--- src/rtl/tinyqv_shift_pkg.sv ---
// tinyqv_shift_pkg: op codes, FSM state type and op validity helper for the
// slice-serial shift/rotate unit.
// Optional feature macro: TINYQV_SHIFT_ROTATE_EN (enables ROL/ROR).
package tinyqv_shift_pkg;

    localparam logic [3:0] OP_SLL = 4'b0001;
    localparam logic [3:0] OP_SRL = 4'b0101;
    localparam logic [3:0] OP_SRA = 4'b1101;
    localparam logic [3:0] OP_ROL = 4'b0011;
    localparam logic [3:0] OP_ROR = 4'b0111;

    typedef enum logic [1:0] {
        ST_IDLE = 2'd0,
        ST_RUN  = 2'd1,
        ST_DONE = 2'd2
    } state_e;

    // True when the op code is implemented in this build; anything else
    // produces an all-zero result.
    function automatic logic op_valid(input logic [3:0] op);
        case (op)
            OP_SLL, OP_SRL, OP_SRA: op_valid = 1'b1;
`ifdef TINYQV_SHIFT_ROTATE_EN
            OP_ROL, OP_ROR:         op_valid = 1'b1;
`endif
            default:                op_valid = 1'b0;
        endcase
    endfunction

endpackage

--- src/rtl/tinyqv_shift_slice.sv ---
// tinyqv_shift_slice: combinational generator for one SLICE-bit piece of a
// shift/rotate result, selected by slice index.
// Optional feature macro: TINYQV_SHIFT_ROTATE_EN (adds the rotate wrap paths).
module tinyqv_shift_slice
    import tinyqv_shift_pkg::*;
#(
    parameter int  XLEN  = 32,
    parameter int  SLICE = 4,
    localparam int BW    = $clog2(XLEN),
    localparam int N     = XLEN / SLICE,
    localparam int IW    = (N > 1) ? $clog2(N) : 1
) (
    input  logic [3:0]       op,
    input  logic [XLEN-1:0]  a,
    input  logic [BW-1:0]    b,
    input  logic [IW-1:0]    idx,
    output logic [SLICE-1:0] slice
);

    // Per result bit: up = i+b (carry means past the MSB), dn = i-b (borrow
    // means below bit 0). Rotates simply drop the carry/borrow, which wraps
    // modulo XLEN because XLEN is a power of two.
    always_comb begin
        logic [BW-1:0] pos;
        logic [BW:0]   up;
        logic [BW:0]   dn;
        slice = '0;
        pos   = '0;
        up    = '0;
        dn    = '0;
        for (int j = 0; j < SLICE; j++) begin
            pos = BW'(int'(idx) * SLICE + j);
            up  = {1'b0, pos} + {1'b0, b};
            dn  = {1'b0, pos} - {1'b0, b};
            if (op_valid(op)) begin
                case (op)
                    OP_SLL:  slice[j] = dn[BW] ? 1'b0 : a[dn[BW-1:0]];
                    OP_SRL:  slice[j] = up[BW] ? 1'b0 : a[up[BW-1:0]];
                    OP_SRA:  slice[j] = up[BW] ? a[XLEN-1] : a[up[BW-1:0]];
`ifdef TINYQV_SHIFT_ROTATE_EN
                    OP_ROL:  slice[j] = a[dn[BW-1:0]];
                    OP_ROR:  slice[j] = a[up[BW-1:0]];
`endif
                    default: slice[j] = 1'b0;
                endcase
            end
        end
    end

endmodule

--- src/rtl/tinyqv_shift_unit.sv ---
// tinyqv_shift_unit: slice-serial shift/rotate execution unit. Produces
// SLICE result bits per cycle over N = XLEN/SLICE RUN cycles, accumulating
// them into a registered result, then pulses done for one cycle.
// Optional feature macro: TINYQV_SHIFT_ROTATE_EN (ROL/ROR support).
//
// Handshake: start is a request accepted on any clock edge where the unit is
// in IDLE or DONE; op/a/b are captured on that edge and may change afterwards.
// start while busy is ignored. done is a one-cycle pulse in the DONE state,
// during which a new start is accepted (back-to-back, no idle gap). result
// holds its value until the next accepted start clears it.
module tinyqv_shift_unit
    import tinyqv_shift_pkg::*;
#(
    parameter int  XLEN  = 32,
    parameter int  SLICE = 4,
    localparam int BW    = $clog2(XLEN),
    localparam int N     = XLEN / SLICE,
    localparam int IW    = (N > 1) ? $clog2(N) : 1
) (
    input  logic             clk,
    input  logic             rstn,
    input  logic             start,
    input  logic [3:0]       op,
    input  logic [XLEN-1:0]  a,
    input  logic [BW-1:0]    b,
    output logic             busy,
    output logic             slice_valid,
    output logic [IW-1:0]    slice_idx,
    output logic [SLICE-1:0] slice_out,
    output logic             done,
    output logic [XLEN-1:0]  result,
    output state_e           state_dbg
);

    state_e           state_q;
    state_e           state_d;
    logic             accept;
    logic             last;
    logic [IW-1:0]    count_q;
    logic [3:0]       op_q;
    logic [XLEN-1:0]  a_q;
    logic [BW-1:0]    b_q;
    logic [XLEN-1:0]  result_q;
    logic [SLICE-1:0] slice_w;

    assign last      = (count_q == IW'(N - 1));
    assign result    = result_q;
    assign state_dbg = state_q;

    tinyqv_shift_slice #(
        .XLEN  (XLEN),
        .SLICE (SLICE)
    ) u_slice (
        .op    (op_q),
        .a     (a_q),
        .b     (b_q),
        .idx   (count_q),
        .slice (slice_w)
    );

    // State register.
    always_ff @(posedge clk or negedge rstn) begin
        if (!rstn) state_q <= ST_IDLE;
        else       state_q <= state_d;
    end

    // Next-state and handshake/slice outputs; slice outputs are forced to zero
    // outside RUN so they read as reset values when idle.
    always_comb begin
        state_d     = state_q;
        accept      = 1'b0;
        busy        = 1'b0;
        done        = 1'b0;
        slice_valid = 1'b0;
        slice_idx   = '0;
        slice_out   = '0;
        case (state_q)
            ST_IDLE: begin
                if (start) begin
                    accept  = 1'b1;
                    state_d = ST_RUN;
                end
            end
            ST_RUN: begin
                busy        = 1'b1;
                slice_valid = 1'b1;
                slice_idx   = count_q;
                slice_out   = slice_w;
                if (last) state_d = ST_DONE;
            end
            ST_DONE: begin
                done = 1'b1;
                if (start) begin
                    accept  = 1'b1;
                    state_d = ST_RUN;
                end else begin
                    state_d = ST_IDLE;
                end
            end
            default: state_d = ST_IDLE;
        endcase
    end

    // Operand latches, slice counter and result accumulation.
    always_ff @(posedge clk or negedge rstn) begin
        if (!rstn) begin
            count_q  <= '0;
            op_q     <= '0;
            a_q      <= '0;
            b_q      <= '0;
            result_q <= '0;
        end else if (accept) begin
            count_q  <= '0;
            op_q     <= op;
            a_q      <= a;
            b_q      <= b;
            result_q <= '0;
        end else if (state_q == ST_RUN) begin
            count_q <= last ? '0 : count_q + 1'b1;
            for (int k = 0; k < N; k++) begin
                if (count_q == IW'(k)) result_q[k*SLICE +: SLICE] <= slice_w;
            end
        end
    end

endmodule

--- config.mk ---
export PLATFORM = ihp-sg13g2
export DESIGN_NAME = tinyqv_shift_unit
export DESIGN_NICKNAME = d
export VERILOG_FILES = /design/src/rtl/tinyqv_shift_pkg.sv /design/src/rtl/tinyqv_shift_slice.sv /design/src/rtl/tinyqv_shift_unit.sv
export SDC_FILE = /design/constraint.sdc
export NUM_CORES = 1
export LEC_CHECK = 0
export ABC_AREA = 0
export BUFFER_PORTS_ARGS = -buffer_cell sg13g2_buf_2
export CORE_UTILIZATION = 53
export DETAILED_ROUTE_END_ITERATION = 12
export MAX_ROUTING_LAYER = Metal4
export PLACE_DENSITY_LB_ADDON = 0.2
export REMOVE_ABC_BUFFERS = 1
export SYNTH_ARGS = -nofsm -noshare
export SYNTH_HDL_FRONTEND = slang
export SYNTH_SLANG_ARGS = --single-unit
--- constraint.sdc ---
create_clock -name clk -period 1.7 [get_ports clk]
set_input_delay 0.255 -clock clk [delete_from_list [all_inputs] [get_ports clk]]
set_output_delay 0.255 -clock clk [all_outputs]
set_load 0.03 [all_outputs]
==> results of run 1 <==
## registers in the layout, indices dropped and copies added (netlist names)
| register | flops |
|---|---|
| a_q | 32 |
| result | 32 |
| b_q | 5 |
| op_q | 4 |
| count_q | 3 |
| state_dbg | 2 |
## final cells by class
class / count / share of cell area, %
flip-flops and latches: 78 / 27.46
clock buffers: 17 / 5.373
repair buffers: 309 / 21.09
multi-input cells: 500 / 45.28
clock inverters: 2 / 0.07805
inverters: 18 / 0.7155
## cell usage after synthesis, types with 3 or more instances
library cell,instances
buf_2,15
buf_1,39
inv_1,18
or4_1,5
nand2b_1,17
or3_1,3
mux4_1,27
nand3_1,45
xor2_1,5
buf_4,9
a21oi_1,44
and2_1,5
a22oi_1,9
buf_8,3
nor4_1,5
or2_1,7
a21o_1,3
nand2_1,47
o21ai_1,91
nand4_1,7
mux2_1,79
and3_1,5
dfrbpq_1,78
nor2_1,40
a221oi_1,12
nor3_1,15
nor2b_1,8
xnor2_1,15
## what timing repair did
action	4_1_cts	5_1_grt
pin swaps	24	22
gates resized for setup	44	39
endpoints found under the setup margin	36	36
endpoints found under the hold margin	0	0
hold buffers	0	0
setup buffers	20	15
## through the flow
step	setup TNS, ns	setup WS [ns]
floorplan	-58.40	-1.497
global placement	-10.51	-0.4250
detailed placement	-11.85	-0.4685
CTS	-6.069	-0.5642
global route	-12.56	-0.7193
finish	-8.567	-0.5990
## cell families (layout without fill, tap and decap cells)
family | Yosys count | count (layout)
AO/OA/AOI/OAI | 159 | 159
XOR/XNOR | 20 | 20
buffers and inverters | 84 | 346
flip-flops | 78 | 78
multiplexers | 106 | 106
AND/OR/NAND/NOR | 215 | 215
## final timing paths
path                                 to  slack (ns)  cells after the start
max                        slice_out[2]       -0.60                     12
min                              a_q[6]        0.12                      3
max reg2reg                  result[22]       -0.27                     13
min reg2reg                  result[21]        0.28                      2
max in group asynchronous        b_q[2]        1.01                      3
min in group asynchronous        a_q[2]        0.21                      1
## worst register-to-register path: stages (launching register included)
cell and delay (ns):
dfrbpq_2 0.23, buf_2 0.12, nand2b_1 0.09, o21ai_1 0.08, xnor2_1 0.13, buf_2 0.14, mux4_1 0.29, nand3b_1 0.08
nand4_1 0.11, a221oi_1 0.21, buf_2 0.14, buf_1 0.08, buf_8 0.09, o21ai_1 0.07
## metal layers
metal / routed length [µm] / global-route usage, %
Metal3: 11390 / 16.90
Metal2: 13320 / 29.21
Metal4: 2674 / 1.714
Metal5: 0 / -
==> run_results.csv, run 1 <==
group,metric,value,unit
status,status,"complete, but fails checks",
status,failed_checks,"max-fanout violations, negative setup slack",
layout,fin_nets,968,
layout,antennaDiodeCount,0,
die,die_h,177.2,µm
worst_setup_path,max_stage_delay,0.29,ns
die,start_util,54.14,%
worst_setup_path,start_kind,"flop",
hold_path,hp-class,"in -> reg",
sta,rsz0062_at_grt,"yes",
worst_setup_path,arrival,2.04,ns
worst_setup_path,r2r-start,"b_q[2]",
layout,nFillCells,909,
logic_synthesis,synth_top_area_share,35.64,%
global_route,overflow,0,
worst_setup_path,cp_slowest_cell,"mux4_1",
worst_setup_path,path_cells,"buf_2, nand2b_1, o21ai_1, xnor2_1, buf_2, mux4_1, nand3b_1, nand4_1, a221oi_1, buf_2, nor2_2, buf_8",
logic_synthesis,synthCells,662,
routing,wire_per_inst,29.63,µm
die,num_io_pins,88,
logic_synthesis,syn-cell-area,10720,µm²
worst_setup_path,cp_max_fo,6,
logic_synthesis,synth-compound-area-share,14.31,%
logic_synthesis,synth_xor_area_share,2.708,%
die,design.core.area,19800,µm²
routing,viasPerCell,6.766,
clock_tree,clock-root-buffer,"buf_8",
global_route,grt_max_degree,17,
die,die_w,177.2,µm
layout,seq_area,3830,µm²
logic_synthesis,yosysTopAreaCell,"dfrbpq_1",
clock_tree,clockBufferDepth,2,
logic_synthesis,synthMuxAreaShare,22.97,%
global_route,grt_pass1_vias,6183,
sta,tightestPinTransition,0.3989,ns
logic_synthesis,avgSynthCellArea,16.20,µm²
layout,syn2layout_area_growth,30.09,%
logic_synthesis,synth_flop_cell,"dfrbpq_1",
sta,layout_setup_ws,-0.5990,ns
global_route,grtUsageTotal,16.03,%
clock_tree,clkLatencyLatePin,0.30,ns
layout,drive_gt1_share,22.51,%
clock_tree,cts_tree,"built",
die,tapCellCount,0,
logic_synthesis,yosys_warnings,1,
layout,final_area,13950,µm²
place,io_buffer_count,87,
logic_synthesis,synth_comb_area_leader,"multiplexers",
layout,final_core_util,70.43,%
place,postPlaceCellArea,12490,µm²
sta,fin_crit,2.299,ns
sta,hold_viol,0,
layout,final_common_cell,"buf_1",
layout,multi_input_area,6316,µm²
hold_path,min_from,"a[6]",
place,post-place-cells,873,
sta,max_slew_margin,84.09,%
sta,slew_viol_final,0,
clock_tree,clk_pin_slew,0.03,ns
sta,fmax,435.0,MHz
routing,wl,27.38,mm
die,rows,37,
routing,drc,0,
worst_setup_path,required,1.44,ns
logic_synthesis,seq_area_frac_synth,35.64,%
worst_setup_path,endpoint_kind,"output pin",
global_route,antenna_found_initial,0,
clock_tree,cts_sinks,78,
clock_tree,cts.htree.levels,4,
logic_synthesis,ys_top_cells_by_area,"dfrbpq_1 36%, mux2_1 13%, mux4_1 9.6%",
global_route,grt_pass1_wl,41.65,mm
sta,setup_violations,36,
worst_setup_path,crit_top_cell,"buf_2",
worst_setup_path,critPathLaunch,"b_q[2]",
sta,drv_fanout,1,
sta,fin_crit_sh,135.2,%
worst_setup_path,critPathBufInv,4,
logic_synthesis,synthSimpleGateAreaFrac,17.67,%
die,die_area,31410,µm²
run,cap_violations,0,
logic_synthesis,synth-seq-cells,78,
routing,vias,6252,
layout,fin_cells,924,
clock_tree,cts_made_buffers,17,
sta,fin_worst_skew,0.006143,ns
logic_synthesis,ys_types,32,
worst_setup_path,crit_family,"buffers and inverters",
routing,drt_pass1_iterations,5,
sta,whs,0.1179,ns
worst_setup_path,crit_type,"reg -> out",
place,dp_hpwl,21.34,mm
routing,initialDrtViolationCount,532,
place,gp_congestion,0.6765,
routing,antenna_left,0,
layout,most-common-layout-cells,"152 x buf_1, 128 x buf_2, 91 x o21ai_1",
Power of run 1 is left out: the tool's default activity adds up to more than one toggle a clock period on the data nets, which glitch-free logic cannot reach.
==> run 2: changes to the inputs <==
--- a/config.mk
+++ b/config.mk
@@ -7,6 +7,7 @@
 export LEC_CHECK = 0
 export ABC_AREA = 0
 export BUFFER_PORTS_ARGS = -buffer_cell sg13g2_buf_2
+export CORE_ASPECT_RATIO = 0.8
 export CORE_UTILIZATION = 53
 export DETAILED_ROUTE_END_ITERATION = 12
 export MAX_ROUTING_LAYER = Metal4
==> run 2 against run 1 <==
- first-iteration DRC count down 2.4%
- fmax down 1.5%
- design area up 0.49%
- wire length up 4.5%
- the run still ends with max-fanout violations, negative setup slack unresolved
==> run_results.csv, run 2 (synthesis gave the netlist of run 1 again) <==
group,metric,value,unit
worst_setup_path,path_cells,"buf_1, nor2_2, buf_1, o21ai_1, a22oi_1, buf_2, and4_1, or4_1, nand4_1, a221oi_1, nor2_1, buf_2",
sta,fmax,428.5,MHz
sta,rsz0062_at_grt,"yes",
sta,fin_worst_skew,0.007358,ns
status,status,"complete, but fails checks",
routing,viasPerCell,6.851,
routing,vias,6406,
worst_setup_path,critPathBufInv,4,
worst_setup_path,regToRegSetupSlack,-0.35,ns
hold_path,hp-class,"in -> reg",
die,start_util,54.26,%
layout,antennaDiodeCount,0,
die,design.core.area,19760,µm²
global_route,grt_pass1_wl,43.93,mm
die,die_h,162.2,µm
worst_setup_path,endpoint_kind,"output pin",
routing,wl,28.61,mm
layout,fin_nets,979,
clock_tree,cts_sinks,78,
layout,drive_gt1_share,22.03,%
die,rows,33,
worst_setup_path,arrival,2.08,ns
clock_tree,cts.htree.levels,4,
clock_tree,clock-root-buffer,"buf_8",
sta,slew_viol_final,0,
layout,nFillCells,913,
sta,tightestPinTransition,0.4176,ns
layout,final_common_cell,"buf_1",
routing,drc,0,
die,num_io_pins,88,
clock_tree,clockBufferDepth,2,
sta,setup_violations,36,
global_route,overflow,0,
layout,final_area,14020,µm²
clock_tree,hold_buffers,0,
place,dp_hpwl,21.75,mm
clock_tree,clk_pin_slew,0.03,ns
worst_setup_path,required,1.44,ns
place,postPlaceCellArea,12560,µm²
global_route,grtUsageTotal,16.74,%
place,io_buffer_count,87,
global_route,antenna_found_initial,0,
sta,fin_crit,2.334,ns
place,post-place-cells,887,
clock_tree,cts_tree,"built",
status,failed_checks,"max-fanout violations, negative setup slack",
place,gp_congestion,0.7895,
worst_setup_path,cp_slowest_cell,"a221oi_1",
run,cap_violations,0,
layout,syn2layout_area_growth,30.73,%
routing,wire_per_inst,30.60,µm
die,tapCellCount,0,
clock_tree,clkLatencyLatePin,0.30,ns
routing,initialDrtViolationCount,519,
layout,fin_cells,935,
sta,max_slew_margin,83.34,%
worst_setup_path,crit_family,"simple AND/OR/NAND/NOR gates",
worst_setup_path,max_stage_delay,0.26,ns
global_route,grt_max_degree,17,
die,die_w,194.0,µm
clock_tree,cts_made_buffers,17,
routing,antenna_left,0,
sta,layout_setup_ws,-0.6335,ns
layout,most-common-layout-cells,"159 x buf_1, 127 x buf_2, 91 x o21ai_1",
sta,hold_viol,0,
worst_setup_path,start_kind,"flop",
die,die_area,31470,µm²
worst_setup_path,crit_type,"reg -> out",
global_route,grt_pass1_vias,6393,
sta,drv_fanout,1,
worst_setup_path,cp_max_fo,4,
sta,fin_crit_sh,137.3,%
routing,drt_pass1_iterations,4,
run 2: cell types whose count changed in the layout (fill, tap and decap cells not counted), moves of 2 or more:
cell / change
nand2b_1: -2
buf_4: +2
nand2b_2: +2
buf_1: +7
buf_16: -2
nor2_2: -3
mux2_2: +3
mux2_1: -3
a21oi_2: -5
nor2_1: +3
buf_8: +5
a21oi_1: +5
run 2: through the flow:
step           setup WS, ns  util [%]  hold slack (ns)  setup TNS, ns
2_1_floorplan        -1.497         -           0.2974         -58.40
3_3_place_gp        -0.3555     63.57           0.2755         -9.535
3_5_place_dp        -0.3891     63.57           0.2788         -11.26
4_1_cts             -0.5809     70.07           0.1029         -11.59
5_1_grt             -0.6812     70.94           0.1128         -12.14
6_report            -0.6335     70.94           0.1200         -9.523
run 2: worst paths after layout:
path,start,endpoint,cells past startpoint
max,b_q[0],slice_out[0],12
min,a[15],a_q[15],3
max reg2reg,b_q[0],result[8],14
min reg2reg,result[1],result[1],2
max in group asynchronous,rstn,a_q[19],3
min in group asynchronous,rstn,result[1],1
run 2: area by class of cell:
cell class	count	area, µm²	share of cell area [%]
clock buffers	17	749.3	5.346
multi-input cells	500	6289	44.87
flip-flops and latches	78	3830	27.33
repair buffers	320	3039	21.68
inverters	18	97.98	0.6990
clock inverters	2	10.89	0.07767
run 2: repair_timing:
| item | 4_1_cts | 5_1_grt |
|---|---|---|
| endpoints found under the setup margin | 36 | 36 |
| resized for setup | 59 | 31 |
| pin swaps | 23 | 30 |
| setup buffers | 28 | 12 |
run 2: tightest hold or removal path, delay by kind of cell:
family | cells | cell delay [ns]
AO/OA/AOI/OAI | 1 | 0.04
buffers and inverters | 1 | 0.06
AND/OR/NAND/NOR | 1 | 0.03
run 2: metal layers:
| layer | global-route usage [%] | routed length [µm] |
|---|---|---|
| Metal2 | 28.37 | 13740 |
| Metal3 | 20.30 | 13070 |
| Metal4 | 0.6326 | 1804 |
| Metal5 | - | 0 |
Power of run 2 is left out for the same reason.
==> run 3: changes to the inputs <==
--- a/config.mk
+++ b/config.mk
@@ -8,6 +8,7 @@
 export ABC_AREA = 0
 export BUFFER_PORTS_ARGS = -buffer_cell sg13g2_buf_2
 export CORE_ASPECT_RATIO = 0.8
+export CORE_MARGIN = 17
 export CORE_UTILIZATION = 53
 export DETAILED_ROUTE_END_ITERATION = 12
 export MAX_ROUTING_LAYER = Metal4
==> run 3 against run 2 <==
- the run still ends with max-fanout violations, negative setup slack unresolved
- die area fell by 1.1%
- global-route usage fell by 0.068 points
- count of clock-buffer cells in the layout did not move
- design area rose by 0.19%
- clock skew fell by 0.0031 ns
- non-clock buffer count rose by 11
- critical endpoint unchanged
==> run_results.csv, run 3 (synthesis gave the netlist of run 1 again) <==
group,metric,value,unit
status,status,"complete, but fails checks",
layout,drive_gt1_share,21.67,%
worst_setup_path,arrival,2.06,ns
sta,fin_worst_skew,0.004248,ns
routing,antenna_left,0,
clock_tree,hold_buffers,0,
sta,hold_viol,0,
clock_tree,cts_tree,"built",
hold_path,min_to,"a_q[11]",
sta,max_slew_margin,84.50,%
routing,drt_pass1_iterations,5,
clock_tree,cts_made_buffers,17,
layout,fin_cells,946,
clock_tree,clkLatencyLatePin,0.30,ns
die,start_util,54.26,%
die,die_area,31120,µm²
place,post-place-cells,898,
global_route,grt_pass1_wl,43.44,mm
clock_tree,clockBufferDepth,2,
routing,viasPerCell,6.643,
die,design.core.area,19760,µm²
worst_setup_path,rr_worst_depth,13,
place,dp_slack,-0.4051,ns
layout,most-common-layout-cells,"166 x buf_1, 138 x buf_2, 91 x o21ai_1",
worst_setup_path,cp_max_fo,4,
hold_path,min_from,"a[11]",
global_route,overflow,0,
sta,drv_fanout,1,
clock_tree,clock-root-buffer,"buf_8",
worst_setup_path,endpoint_kind,"output pin",
sta,setup_violations,36,
sta,fin_crit,2.316,ns
sta,fmax,431.8,MHz
place,io_buffer_count,87,
worst_setup_path,crit_type,"reg -> out",
worst_setup_path,required,1.44,ns
die,tapCellCount,0,
sta,rsz0062_at_grt,"yes",
hold_path,worstHoldPathCells,3,
hold_path,hp-class,"in -> reg",
global_route,antenna_found_initial,0,
global_route,grtUsageTotal,16.67,%
worst_setup_path,r2r-start,"count_q[1]",
place,gp_congestion,0.7337,
routing,wl,28.20,mm
worst_setup_path,regToRegSetupSlack,-0.29,ns
sta,whs,0.1194,ns
worst_setup_path,rr_endpoint,"result[4]",
sta,fin_crit_sh,136.2,%
die,rows,33,
run,cap_violations,0,
place,dp_hpwl,22.24,mm
routing,drc,0,
die,die_h,161.2,µm
die,die_w,193.0,µm
global_route,grt_pass1_vias,6321,
clock_tree,cts.htree.levels,4,
sta,slew_viol_final,0,
layout,final_core_util,71.07,%
routing,wire_per_inst,29.81,µm
layout,fin_nets,990,
status,failed_checks,"max-fanout violations, negative setup slack",
routing,initialDrtViolationCount,537,
sta,tightestPinTransition,0.3885,ns
global_route,grt_max_degree,17,
layout,syn2layout_area_growth,30.99,%
clock_tree,clk_pin_slew,0.03,ns
layout,final_common_cell,"buf_1",
routing,vias,6284,
worst_setup_path,start_kind,"flop",
clock_tree,cts_sinks,78,
die,num_io_pins,88,
sta,layout_setup_ws,-0.6157,ns
layout,nFillCells,915,
layout,antennaDiodeCount,0,
[run 3: cell types whose count changed in the layout (fill, tap and decap cells not counted), moves of 3 or more]
cell and delta:
mux2_2 -4, mux2_1 +4, buf_4 -4, buf_8 -5, buf_2 +11, nor2_1 -3
buf_1 +7, nor2_2 +3
[run 3: final cells by class]
class,instances,area (µm²),area share (%)
clock buffer,17,749.3,5.336
clock inverter,2,10.89,0.07752
inverter,18,99.79,0.7106
multi-input combinational,500,6247,44.48
sequential,78,3832,27.29
timing repair buffer,331,3104,22.11
[run 3: worst max path at each step]
stage                from      endpoint  slack (ns)  cells after the start
2_1_floorplan      b_q[0]  slice_out[0]       -1.50                      8
3_3_place_gp   count_q[0]    result[12]       -0.40                     11
3_5_place_dp   count_q[0]     result[4]       -0.41                     10
4_1_cts            b_q[1]  slice_out[0]       -0.57                      9
5_1_grt        count_q[0]  slice_out[0]       -0.76                     11
6_report       count_q[1]  slice_out[0]       -0.62                     12
[run 3: through the flow]
stage          TNS (ns)  instance area (µm²)
2_1_floorplan    -58.40                10100
3_3_place_gp     -10.39                12740
3_5_place_dp     -11.13                12740
4_1_cts          -7.624                13860
5_1_grt          -12.98                14040
6_report         -9.009                14040
[run 3: worst max-delay path, cell delays in order (launching register included)]
cell and delay [ns]:
dfrbpq_2 0.19, xnor2_1 0.17, buf_2 0.13, a21oi_1 0.10, a22oi_1 0.09, buf_2 0.12, buf_1 0.08, mux2_1 0.14
or4_1 0.08, nand4_1 0.19, a221oi_1 0.27, nor2_1 0.07, buf_2 0.12
[run 3: metal layers]
metal	up-vias	wire [µm]	track usage [%]	part of all wire, %
Metal1	3055	-	-	-
Metal2	2966	13190	27.74	47
Metal3	263	13530	21.06	48
Metal4	0	1472	0.07070	5.2
Metal5	-	0	-	0
[run 3: what timing repair did]
action / 4_1_cts / 5_1_grt
setup buffers: 18 / 12
setup endpoints to repair: 36 / 36
resized for setup: 41 / 20
pin swaps: 30 / 24
Power of run 3 is left out for the same reason.
